## src/rtl/iob_fp_add_arbiter.sv

```systemverilog
// iob_fp_add_arbiter: round-robin share of one pipelined FP adder among N_REQ requesters, results steered back by tag
// Ports: clk_i/arst_n_i clock and async active-low reset; en_i enables new grants;
//        req_valid_i/req_ready_o/req_op_a_i/req_op_b_i per-requester op handshake (operands packed k*DATA_W);
//        res_valid_o/res_data_o one-hot result pulse to the originator;
//        add_start_o/add_op_a_o/add_op_b_o/add_done_i/add_res_i adder interface;
//        busy_o op issued or in flight; err_o sticky done/tag mismatch.
module iob_fp_add_arbiter #(
    parameter int DATA_W  = 32,
    parameter int N_REQ   = 4,
    parameter int LATENCY = 5
) (
    input  logic                    clk_i,
    input  logic                    arst_n_i,
    input  logic                    en_i,
    input  logic [N_REQ-1:0]        req_valid_i,
    output logic [N_REQ-1:0]        req_ready_o,
    input  logic [N_REQ*DATA_W-1:0] req_op_a_i,
    input  logic [N_REQ*DATA_W-1:0] req_op_b_i,
    output logic [N_REQ-1:0]        res_valid_o,
    output logic [DATA_W-1:0]       res_data_o,
    output logic                    add_start_o,
    output logic [DATA_W-1:0]       add_op_a_o,
    output logic [DATA_W-1:0]       add_op_b_o,
    input  logic                    add_done_i,
    input  logic [DATA_W-1:0]       add_res_i,
    output logic                    busy_o,
    output logic                    err_o
);
    localparam int TAG_W = $clog2(N_REQ);
    logic [TAG_W-1:0]   ptr, gnt, iss_id;
    logic               found, xfer;
    logic [LATENCY-1:0] tag_v;
    logic [TAG_W-1:0]   tag_id [LATENCY];
    // descending scan so the requester closest after ptr is the last writer and wins
    always_comb begin
        gnt   = '0;
        found = 1'b0;
        for (int i = N_REQ; i >= 1; i--) begin
            if (req_valid_i[(int'(ptr) + i) % N_REQ]) begin
                gnt   = TAG_W'((int'(ptr) + i) % N_REQ);
                found = 1'b1;
            end
        end
    end
    assign req_ready_o = (arst_n_i && en_i && found) ? (N_REQ'(1) << gnt) : '0;
    assign xfer        = |(req_valid_i & req_ready_o);
    assign res_valid_o = (add_done_i && tag_v[LATENCY-1]) ? (N_REQ'(1) << tag_id[LATENCY-1]) : '0;
    assign res_data_o  = |res_valid_o ? add_res_i : '0;
    assign busy_o      = add_start_o | (|tag_v);
    // tag[0] loads from the issue stage, so entry LATENCY-1 lines up with the adder's done
    always_ff @(posedge clk_i or negedge arst_n_i) begin
        if (!arst_n_i) begin
            ptr         <= TAG_W'(N_REQ - 1);
            iss_id      <= '0;
            add_start_o <= 1'b0;
            add_op_a_o  <= '0;
            add_op_b_o  <= '0;
            tag_v       <= '0;
            for (int i = 0; i < LATENCY; i++) tag_id[i] <= '0;
            err_o       <= 1'b0;
        end else begin
            add_start_o <= xfer;
            if (xfer) begin
                ptr        <= gnt;
                iss_id     <= gnt;
                add_op_a_o <= req_op_a_i[gnt*DATA_W +: DATA_W];
                add_op_b_o <= req_op_b_i[gnt*DATA_W +: DATA_W];
            end
            tag_v[0]  <= add_start_o;
            tag_id[0] <= iss_id;
            for (int i = 1; i < LATENCY; i++) begin
                tag_v[i]  <= tag_v[i-1];
                tag_id[i] <= tag_id[i-1];
            end
            if (add_done_i != tag_v[LATENCY-1]) err_o <= 1'b1;
        end
    end
endmodule

```

## config.mk

```make
export PLATFORM = ihp-sg13g2
export DESIGN_NAME = iob_fp_add_arbiter
export DESIGN_NICKNAME = d
export VERILOG_FILES = /design/src/rtl/iob_fp_add_arbiter.sv
export SDC_FILE = /design/constraint.sdc
export NUM_CORES = 1
export LEC_CHECK = 0
export ABC_AREA = 1
export ABC_CLOCK_PERIOD_IN_PS = 1540
export BUFFER_PORTS_ARGS = -buffer_cell sg13g2_buf_4
export CORE_AREA = 25 25 179 182
export DETAILED_ROUTE_END_ITERATION = 12
export DIE_AREA = 0 0 204 207
export PLACE_DENSITY = 0.92
export SLEW_MARGIN = 20
export SYNTH_ARGS = -nofsm -noshare
export SYNTH_HDL_FRONTEND = slang
export SYNTH_SLANG_ARGS = --single-unit
```

## constraint.sdc

```tcl
create_clock -name clk_i -period 1.54 [get_ports clk_i]
set_input_delay 0.077 -clock clk_i [delete_from_list [all_inputs] [get_ports clk_i]]
set_output_delay 0.077 -clock clk_i [all_outputs]
set_load 0.05 [all_outputs]
```

==> flow_results.org, run 1 <==
** Outcome
- Status :: finished, violations left
- Violated checks :: max-fanout violations, negative setup slack

** Yosys
- Synth warnings :: 1
- The synthesized design contains 85 register bits.
- Sequential cell area fraction in the yosys report :: 0.398
- Cell accounting for the most synthesized area :: sg13g2_dfrbpq_1
- Top cells by area, synth :: sg13g2_dfrbpq_1 (40%), sg13g2_nand3_1 (19%), sg13g2_nor2b_1 (14%), sg13g2_a21oi_1 (5.9%), sg13g2_nand2b_1 (5.7%)
- Synthesized netlist cell count :: 780
- Cell Area, Synth :: 10500 sq um
- Yosys top cell area share :: 0.398
- Dividing the synthesized area by the synthesized cell count gives 13.4 sq um.
- Number of distinct standard cells referenced by the synthesized netlist :: 23
- Syn nets :: 1076

** Route
- Once detail routing completed, the nets flagged for antenna violations numbered 0.
- The detailed router put a total of 24800 microns of wire on Metal2.
- For this block, the routed nets add up to 45300 microns of wire.
- Routed vias/inst :: 5.97
- Metal3 Routed Length :: 17300 microns
- For this run, design rule violations remaining after detail routing come to 0.
- Number of iterations in the first detailed-routing pass :: 4
- The routed design uses 3210 microns of Metal4 wire.
- 1st-iter DRT viols :: 568
- The final route contains 7707 vias.
- WL per Instance :: 35.1 microns

** Place
- Setup Slack @ Placement :: -0.111 ns
- Post-DP HPWL :: 36500 microns
- In this run the tool buffered the top-level ports with 402 buffer cells.
- Routability-driven placement finished with a final weighted congestion of 0.635.
- The number of placed instances, taps included, is 1246.

** Floorplan
- Floorplan die area :: 42200 sq um
- For this configuration, the core starts out at a cell density of 0.441.
- From left edge to right edge, the die measures 204 microns.
- I/O Pins :: 403
- From bottom edge to top edge, the die measures 207 microns.
- Std-Cell Core Area :: 23700 sq um
- # rows :: 41
- During tapcell insertion the tool placed 0 well taps.

** Clock network
- The clock passes through at most 2 buffers.
- CTS tree :: done
- Counting every sink on the clock net gives 85.
- In this run the clock root is driven by a sg13g2_buf_8.
- At the later pin of the worst-skew pair, clock insertion delay measures 0.30 ns.
- Number of hold-repair buffers added at the cts stage :: 0
- The H-tree was split into 4 levels.
- Counting the buffers created by CTS gives 17.
- Clock Pin Slew Worst Setup and Hold Paths :: 0.03 ns

** Critical path
- STA puts the critical path data arrival time at 1.76 ns.
- Cells on worst reg2reg path :: 15
- Endpoint type of the worst setup path :: flop
- Worst Setup Path Type :: reg2reg
- Required time of the worst setup path :: 1.72 ns
- Worst setup startpoint :: ptr[0]
- Setup slack of the most critical reg-to-reg path :: -0.04 ns
- The endpoint identified for the worst register-to-register timing path is add_op_b_o[7].
- In this run the worst path has a maximum fanout of 6.
- Critical path endpoint :: add_op_b_o[7]
- STA classifies the critical path startpoint as a flop.
- The startpoint identified for the worst register-to-register timing path is ptr[0].

** STA
- Share of the clock period used by the worst path :: 1.03
- Once routing completed, OpenROAD measured the worst setup slack at -0.0398 ns.
- On the final layout, the worst hold slack is 0.0371 ns.
- For the pin with the worst max-slew slack, the measured transition is 0.248 ns.
- Clock tree skew after final layout :: 0.0107 ns
- Max-fanout violation count :: 1
- Measured against its own limit, the worst slew margin works out to 0.901.
- The total count of max-transition violations in the final report is 0.
- Peak Freq :: 633 MHz
- Setup repair after global routing could not meet its margin everywhere.
- The final number of hold-violating endpoints is 0.
- Number of setup violations in the final report :: 24
- For the finished layout, the period the worst path requires is 1.58 ns.

** Run
- Maximum Capacitance Violations :: 0

** Min path
- Path class of the lowest-slack min-delay path :: in2reg
- Counting instances, the worst hold path has a depth of 3.

** GRT
- Overall routing resource usage :: 0.135
- After global routing the overflow that remains totals 0.
- The first global-routing pass estimated 62500 microns of wire.
- Initial antenna violation count :: 0
- Pin count of the biggest net entering global routing :: 17
- Via count of the first global-routing pass :: 7627

** Finish
- The final layout contains 1579 nets.
- Number of cells in the finished layout apart from fillers :: 1292
- The repair_antennas step left the layout with diodes totalling 0.
- From synthesis to final layout, the design area changed by 80.2%.
- In the final layout, the share of cells above drive strength 1 is 0.453.

** Power
- VDD sags by at most 14.3 mV.
- Total Power Consumption :: 20.0 mW
- Leak :: 548 nW
- Dividing total power by cell area gives a power density of 1060 nW/um^2.
-- synth_stat cells --
library cell / instances
sg13g2_nor2_2: 3
sg13g2_xor2_1: 1
sg13g2_a21oi_2: 1
sg13g2_a21o_1: 2
sg13g2_nor4_1: 2
sg13g2_nand2b_1: 66
sg13g2_nand3_1: 215
sg13g2_xnor2_1: 2
sg13g2_inv_2: 2
sg13g2_buf_1: 30
sg13g2_dfrbpq_1: 85
sg13g2_nor3_1: 5
sg13g2_nor2_1: 7
sg13g2_buf_8: 11
sg13g2_nand3b_1: 1
sg13g2_nand2_2: 4
sg13g2_a21oi_1: 68
sg13g2_inv_4: 1
sg13g2_nand2_1: 80
sg13g2_buf_4: 5
sg13g2_buf_2: 19
sg13g2_inv_1: 9
sg13g2_nor2b_1: 161
-- cell families after synthesis --
group / share of synthesized area
AND/OR/NAND/NOR: 0.459
flip-flops: 0.398
buffers and inverters: 0.0762
AO/OA/AOI/OAI: 0.0628
XOR/XNOR: 0.00416
-- worst min-delay path by stage --
stage / startpoint / endpoint / slack [ns]
final: add_done_i / err_o / 0.04
after global routing: add_done_i / err_o / 0.02
after CTS: add_done_i / err_o / 0.009
after detailed placement: tag_id[9] / tag_id[7] / 0.19
after global placement: tag_id[9] / tag_id[7] / 0.18
after floorplan: arst_n_i / add_op_a_o[0] / 0.17
-- routing by layer --
layer	global-route usage	vias to the layer above	part of all wire
Metal4	0.0108	2	0.071
Metal3	0.186	388	0.38
Metal5	0	-	0.000022
Metal2	0.367	3640	0.55
Metal1	-	3677	-
-- flip-flops by register name (all words and copies together), names as in the netlist --
signal       flops
tag_id          10
ptr              2
iss_id           2
tag_v            5
err_o            1
add_op_b_o      32
add_op_a_o      32
add_start_o      1
-- per-stage QoR --
step | utilization | cell area [sq um] | TNS (ns)
after floorplan | - | 10500 | 0
after global placement | 0.714 | 16900 | -0.0411
after detailed placement | 0.714 | 16900 | -2.79
after CTS | 0.762 | 18100 | -0.0184
after global routing | 0.794 | 18800 | -7.04
final | 0.794 | 18800 | -0.390
-- repair_timing --
item	4_1_cts	5_1_grt
endpoints found under the hold margin	0	0
setup buffers	13	9
cloned	0	0
resized for setup	43	108
setup endpoints to repair	68	70
pin swaps	9	11
-- power breakdown --
| group | internal [mW] | total [mW] | switching [mW] |
|---|---|---|---|
| combinational | 6.21 | 12.9 | 6.74 |
| sequential | 4.33 | 4.71 | 0.374 |
| clock | 1.58 | 2.31 | 0.738 |
-- layout by cell type, fill, tap and decap left out, types with 19 or more instances in the layout --
cell type,synthesis,layout
sg13g2_buf_4,5,407
sg13g2_nand3_1,215,215
sg13g2_nor2b_1,161,146
sg13g2_dfrbpq_1,85,84
sg13g2_buf_1,30,72
sg13g2_nand2b_1,66,66
sg13g2_nand2_1,80,48
sg13g2_a21oi_1,68,43
sg13g2_buf_8,11,38
sg13g2_nand2_2,4,36
sg13g2_a21oi_2,1,26
sg13g2_buf_16,0,26
sg13g2_buf_2,19,23
sg13g2_inv_1,9,19
-- layout make-up --
| cell class | count | area, sq um |
|---|---|---|
| clock buffer | 17 | 749 |
| timing repair buffer | 549 | 7970 |
| inverter | 12 | 76.2 |
| sequential | 85 | 4170 |
| fill | 862 | 4880 |
| multi-input combinational | 618 | 5830 |
| clock inverter | 11 | 59.9 |
-- worst max-delay path, cell delays in order (launching register included) --
cell             delay, ns
sg13g2_dfrbpq_2       0.23
sg13g2_buf_8          0.10
sg13g2_xor2_1         0.12
sg13g2_nand2_1        0.09
sg13g2_nand2_2        0.05
sg13g2_nand2_2        0.06
sg13g2_nand3_1        0.05
sg13g2_nand2_2        0.09
sg13g2_buf_8          0.10
sg13g2_nor2_2         0.13
sg13g2_buf_8          0.12
sg13g2_buf_2          0.08
sg13g2_nand2_1        0.07
sg13g2_nand3_1        0.06
sg13g2_nor2b_1        0.06
sg13g2_nor2b_1        0.05
Power figures use the tool's default switching activity.
==> inputs of run 2 (changes only) <==
SKIP_CTS_REPAIR_TIMING = 1   (was default)
==> flow_results.org, run 2 (synthesis gave the netlist of run 1 again) <==
** Outcome
- Status :: finished, violations left
- Violated checks :: max-fanout violations, negative setup slack

** Floorplan
- The area of the core is 23700 sq um (unchanged).
- The die width is 204 microns (unchanged).
- The area enclosed by the die boundary was 42200 sq um (unchanged).
- The inserted tap cell count was 0 (unchanged).
- # rows :: 41 (unchanged)
- The initial core utilization is 0.441 (unchanged).
- The count of boundary I/O pins came to 403 (unchanged).
- Vertical extent of the die :: 207 microns (unchanged)

** Clock network
- Longest Clk Path Bufs :: 2 (unchanged)
- Clock tree synthesis selected as its root buffer the cell sg13g2_buf_8.
- TritonCTS built the clock tree.
- The clock latency reported for the late side of the worst-skew pair came to 0.30 ns (about the same).
- Clock Pin Slew Worst Setup and Hold Paths :: 0.03 ns (about the same)
- The H-tree depth is 4 (unchanged).
- Sinks on the clock net :: 85 (unchanged)
- CTS Buf Count :: 17 (unchanged)

** STA
- The setup-violating endpoint count in the final report is 52 (+120%).
- Setup repair after global routing could not meet its margin everywhere.
- The share of the clock period used by the worst path after layout was 1.10 (+0.0750).
- The final critical delay including setup and external delays is 1.70 ns (+0.115 ns).
- Max-fanout violation count :: 1 (unchanged)
- The total count of max-transition violations in the final report is 0 (unchanged).
- Fin worst setup slack :: -0.155 ns (-0.115 ns)
- Hold violation count in the final report :: 0 (unchanged)
- Peak Freq :: 590 MHz (-6.8%)
- TNS Setup :: -2.27 ns (-1.88 ns)
- Clock tree skew after final layout :: 0.00912 ns (-0.00160 ns)
- The actual transition at the worst max-transition pin is 0.245 ns (-0.00321 ns).
- Headroom to the max-slew limit :: 0.902 (+0.00128)

** Route
- The number of remaining DRC errors came to 0 (unchanged).
- The number of iterations in the first detailed-routing pass came to 5 (+1).
- The average detailed-routed wire length per instance came to 35.6 microns (+1.4%).
- The number of violations reported at the end of detailed-routing iteration 0 was 670 (+18%).
- Total via count after detailed routing :: 7872 (+2.1%)
- The per-cell via count in the routed design came to 6.08 (+1.9%).
- Post-route ant nets :: 0 (unchanged)
- The routed wire length was 46100 microns (+1.7%).

** GRT
- Wire length of the first global-routing pass :: 61600 microns (-1.4%)
- The largest net degree at the start of global routing is 17 (unchanged).
- The number of antenna violations at the first check in global routing was 0 (unchanged).
- The total global-route track usage came to 0.133 (-0.00187).
- The global-route congestion overflow total came to 0 (unchanged).
- The via count of the first global-routing pass was 7516 (-1.5%).

** Place
- Port buffer count :: 402 (unchanged)
- Setup Slack @ Placement :: -0.111 ns (unchanged)
- The sum of net half-perimeters after detailed placement is 36500 microns (unchanged).
- The placer congestion estimate is 0.635 (unchanged).
- Placed cell area :: 16900 sq um (unchanged)

** Power
- The sequential share of power came to 0.245 (+0.009).
- The internal power of the cells was 11.5 mW (-4.9%).
- Peak VDD IR :: 27.7 mV (+94%)
- Clock share of power :: 0.120 (+0.004)
- The fraction of power consumed by combinational cells came to 0.634 (-0.014).
- Total net switching power :: 7.72 mW (-1.7%)
- Ratio of total power to cell area :: 1040 nW/um^2 (-1.9%)
- The leakage power total is 553 nW (+0.83%).
- The switching share of power came to 0.401 (+0.00781).
- Total Power Consumption :: 19.2 mW (-3.6%)

** Finish
- Most frequent cells in the layout :: sg13g2_buf_4 (405), sg13g2_nand3_1 (215), sg13g2_nor2b_1 (146)
- Most common cell after layout, fill and taps aside :: sg13g2_buf_4
- The number of fillers in the final layout came to 923 (+7.1%).
- Storage cell area :: 4170 sq um (unchanged)
- The share of cells above drive strength 1 came to 0.426 (-0.0265).
- The multi-input logic area was 5720 sq um (-2.0%).
- Final design instance area without fill :: 18500 sq um (-1.7%)
- Final layout net count :: 1582 (+0.19%)
- Relative to the synthesized area, the layout overhead comes to 77.1%.
- Share of the core filled with cells in the final layout :: 0.781 (-0.0135)
- The antenna diode count came to 0 (unchanged).
- Registers with the highest flip-flop counts :: add_op_a_o x32, add_op_b_o x32, tag_id x10

** Critical path
- By instance count, the cell type seen most on the critical path is sg13g2_nand2_1.
- The maximum single-stage delay on the critical path came to 0.23 ns (about the same).
- The signal on the critical path passes through buf_8 -> xor2_1 -> nand2_1 -> nand2_1 -> nand2_2 -> nand3_1 -> nand2_2 -> nor2_2 -> buf_8 -> buf_1 -> buf_1 -> nand2_1 -> nand3_1 -> nor2b_1 -> nor2b_1.
- Critical path's top delay family :: simple AND/OR/NAND/NOR gates
- The total buffers and inverters traversed by the critical path was 4 (unchanged).
- The signal arrival time at the worst endpoint is 1.87 ns (+0.11 ns).
- The slowest stage of the critical path is the sg13g2_dfrbpq_2 cell.
- Required time of the worst setup path :: 1.71 ns (about the same)
- Endpoint type of the worst setup path :: flop
- Worst Path Max Fanout :: 7 (+1)
- The worst setup path is of the reg2reg kind.
- Critical path startpoint category :: flop

** Run
- The max-capacitance violation count was 0 (unchanged).

** Min path
- The min-delay analysis places its worst path in the category in2reg.
[run 2: cell types whose count changed in the layout (fill, tap and decap cells not counted), sizes merged]
cell and change:
buf +3
[run 2: final timing paths]
check,startpoint,endpoint,slack [ns],cells past startpoint
min,add_done_i,err_o,0.05,3
max,ptr[0],add_op_b_o[8],-0.16,15
min in group asynchronous,arst_n_i,add_op_b_o[5],0.16,2
max reg2reg,ptr[0],add_op_b_o[8],-0.16,15
max in group asynchronous,arst_n_i,tag_id[3],0.83,4
min reg2reg,tag_id[5],tag_id[3],0.19,0
[run 2: through the flow]
step | hold WS (ns) | instances
final | 0.0507 | 1295
after CTS | 0.00888 | 1274
after global placement | 0.184 | 1246
after floorplan | 0.174 | 780
after global routing | 0.0201 | 1295
after detailed placement | 0.186 | 1246
[run 2: worst min-delay path, delay by kind of cell]
family                 cells  cell delay, ns
AND/OR/NAND/NOR            1            0.06
buffers and inverters      1            0.06
XOR/XNOR                   1            0.09
[run 2: cell type report]
cell class | instances | area share
repair buffers | 552 | 0.419
multi-input cells | 618 | 0.309
flip-flops and latches | 85 | 0.225
clock buffers | 17 | 0.0405
inverters | 12 | 0.00411
clock inverters | 11 | 0.00323
[run 2: layer usage]
metal / global-route usage / vias up / routed length (microns)
Metal1: - / 3686 / -
Metal2: 0.362 / 3749 / 25500
Metal3: 0.185 / 433 / 17500
Metal4: 0.00804 / 4 / 3050
Metal5: 0 / - / 42
[run 2: power by group through the flow]
stage / clock, mW / combinational, mW / sequential, mW
global route: 2.42 / 13.0 / 4.77
detailed placement: 0 / 10.4 / 4.69
global placement: 0 / 10.2 / 4.67
finish: 2.32 / 12.2 / 4.72
CTS: 2.33 / 10.5 / 4.69
floorplan: 0 / 5.05 / 5.92
==> inputs of run 3 (changes only) <==
PLACE_DENSITY = 0.87   (was 0.92)
==> flow_results.org, run 3 (synthesis gave the netlist of run 1 again) <==
** Outcome
- Status :: finished, violations left
- The final reports fail on max-fanout violations, negative setup slack.

** Clock network
- The clock-pin slew reported for the worst setup and hold paths after clock tree synthesis was 0.03 ns (about the same).
- The maximum root-to-sink buffer count is 2 (unchanged).
- CTS tree :: done
- The number of buffers created by CTS is 17 (unchanged).
- H-Tree Depth :: 4 (unchanged)
- Root cell of the clock tree :: sg13g2_buf_8
- Sinks on the clock net :: 85 (unchanged)
- The clock latency reported for the late side of the worst-skew pair came to 0.29 ns (about the same).

** Finish
- Most frequent cells in the layout :: sg13g2_buf_4 (407), sg13g2_nand3_1 (215), sg13g2_nor2b_1 (152)
- Fraction of final layout cells sized beyond drive strength 1 :: 0.455 (+0.0284)
- Final antenna diode count :: 0 (unchanged)
- Most common cell after layout, fill and taps aside :: sg13g2_buf_4
- Registers with the highest flip-flop counts :: add_op_a_o x32, add_op_b_o x32, tag_id x10
- The number of non-filler instances in the completed layout is 1313 (+1.4%).
- The area growth from synthesis to layout is 85.1%.
- Final layout net count :: 1600 (+1.1%)
- The final core area utilization is 0.816 (+0.0352).

** Run
- The max-capacitance violation count came to 0 (unchanged).

** Critical path
- The signal arrival time at the worst endpoint was 1.52 ns (-0.35 ns).
- Worst Setup Path Type :: reg2out
- Endpoint type of the worst setup path :: output port
- The required arrival time at the worst endpoint is 1.46 ns (-0.25 ns).
- Worst Path Max Fanout :: 7 (unchanged)
- The worst setup path is launched from a flop.

** Power
- Total Power Consumption :: 21.0 mW (+9.3%)
- Leak :: 519 nW (-6.0%)
- The power density over the cells is 1090 nW/um^2 (+4.6%).
- Peak VDD IR :: 56.9 mV (+110%)

** STA
- The worst clock skew came to 0.00239 ns (-0.00673 ns).
- The actual transition at the worst max-transition pin came to 0.239 ns (-0.00590 ns).
- Number of setup violations in the final report :: 9 (-83%)
- The final critical delay including setup and external delays is 1.60 ns (-0.0978 ns).
- Max-fanout violation count :: 1 (unchanged)
- The remaining max-slew budget at the tightest pin is 0.905 (+0.00235).
- Final hold slack :: 0.0593 ns (+0.00864 ns)
- Setup repair after global routing could not meet its margin everywhere.
- Fin worst setup slack :: -0.0575 ns (+0.0978 ns)
- Peak Freq :: 626 MHz (+6.1%)
- The share of the clock period used by the worst path after layout came to 1.04 (-0.0635).
- Final number of max-transition violations :: 0 (unchanged)
- Hold violation count in the final report :: 0 (unchanged)

** Route
- 1st-iter DRT viols :: 501 (-25%)
- Routed vias/inst :: 5.74 (-5.5%)
- The number of nets with antenna violations after detailed routing is 0 (unchanged).
- WL per Instance :: 33.6 microns (-5.5%)
- Total via count after detailed routing :: 7542 (-4.2%)
- The number of remaining DRC errors came to 0 (unchanged).
- Number of iterations in the first detailed-routing pass :: 5 (unchanged)
- The routed wire length came to 44100 microns (-4.2%).

** Place
- The sum of net half-perimeters after detailed placement is 36600 microns (+0.42%).
- Total instance count after detailed placement :: 1256 (+0.80%)
- The number of buffers added on ports came to 402 (unchanged).
- The placer congestion estimate is 0.642 (+1.2%).

** GRT
- The via count of the first global-routing pass came to 7266 (-3.3%).
- The number of antenna violations at the first check in global routing is 0 (unchanged).
- The global-route congestion overflow total was 0 (unchanged).
- Pin count of the biggest net entering global routing :: 17 (unchanged)
- Overall routing resource usage :: 0.129 (-0.00380)
- The first-pass GRT wire length was 59300 microns (-3.7%).

** Floorplan
- Vertical extent of the die :: 207 microns (unchanged)
- The die width was 204 microns (unchanged).
- The initial core utilization came to 0.441 (unchanged).
- Std-Cell Core Area :: 23700 sq um (unchanged)
- Number of tap instances :: 0 (unchanged)
- The number of core rows is 41 (unchanged).
- Floorplan die area :: 42200 sq um (unchanged)
- I/O Pins :: 403 (unchanged)

** Min path
- Path class of the lowest-slack min-delay path :: in2reg
-- run 3: stage by stage --
step / setup WS [ns] / area (sq um) / TNS, ns
2_1_floorplan: 0.0945 / 10500 / 0
3_3_place_gp: 0.0159 / 17000 / 0
3_5_place_dp: -0.141 / 17000 / -1.57
4_1_cts: -0.341 / 17800 / -3.65
5_1_grt: -0.171 / 19400 / -5.40
6_report: -0.0575 / 19400 / -0.263
-- run 3: layer usage --
metal   routed length (microns)  track usage  vias up
Metal5                        9            0        -
Metal4                     2330      0.00497        2
Metal3                    17300        0.185      307
Metal2                    24500        0.348     3510
Metal1                        -            -     3723
-- run 3: path summary, 6_finish.rpt --
| path | slack, ns | endpoint | from | cells past startpoint |
|---|---|---|---|---|
| worst min register to register | 0.19 | tag_id[4] | tag_id[6] | 0 |
| max in group asynchronous | 0.45 | ptr[1] | arst_n_i | 5 |
| worst max register to register | -0.01 | add_op_b_o[27] | ptr[0] | 16 |
| worst max-delay path | -0.06 | req_ready_o[0] | ptr[0] | 10 |
| worst min-delay path | 0.06 | add_op_b_o[9] | req_op_b_i[9] | 4 |
| min in group asynchronous | 0.37 | add_op_b_o[2] | arst_n_i | 2 |
-- run 3: cell type report --
| type | count | area, sq um |
|---|---|---|
| clock buffers | 17 | 749 |
| clock inverters | 11 | 59.9 |
| fillers | 893 | 4370 |
| inverters | 12 | 79.8 |
| multi-input cells | 618 | 5790 |
| flip-flops and latches | 85 | 4170 |
| repair buffers | 570 | 8510 |
-- run 3: critical path: stages, from the launching register on --
cell,delay [ns]
sg13g2_dfrbpq_2,0.25
sg13g2_xor2_1,0.20
sg13g2_nand2_1,0.09
sg13g2_nand2_2,0.05
sg13g2_nand2_2,0.06
sg13g2_nand3_1,0.05
sg13g2_nand2_2,0.07
sg13g2_buf_2,0.12
sg13g2_buf_4,0.11
sg13g2_nor3_2,0.10
sg13g2_buf_8,0.12
-- run 3: power by group --
group          internal (mW)  switching, mW
logic                   7.26           6.76
clock network           1.57          0.713
registers               4.34          0.394
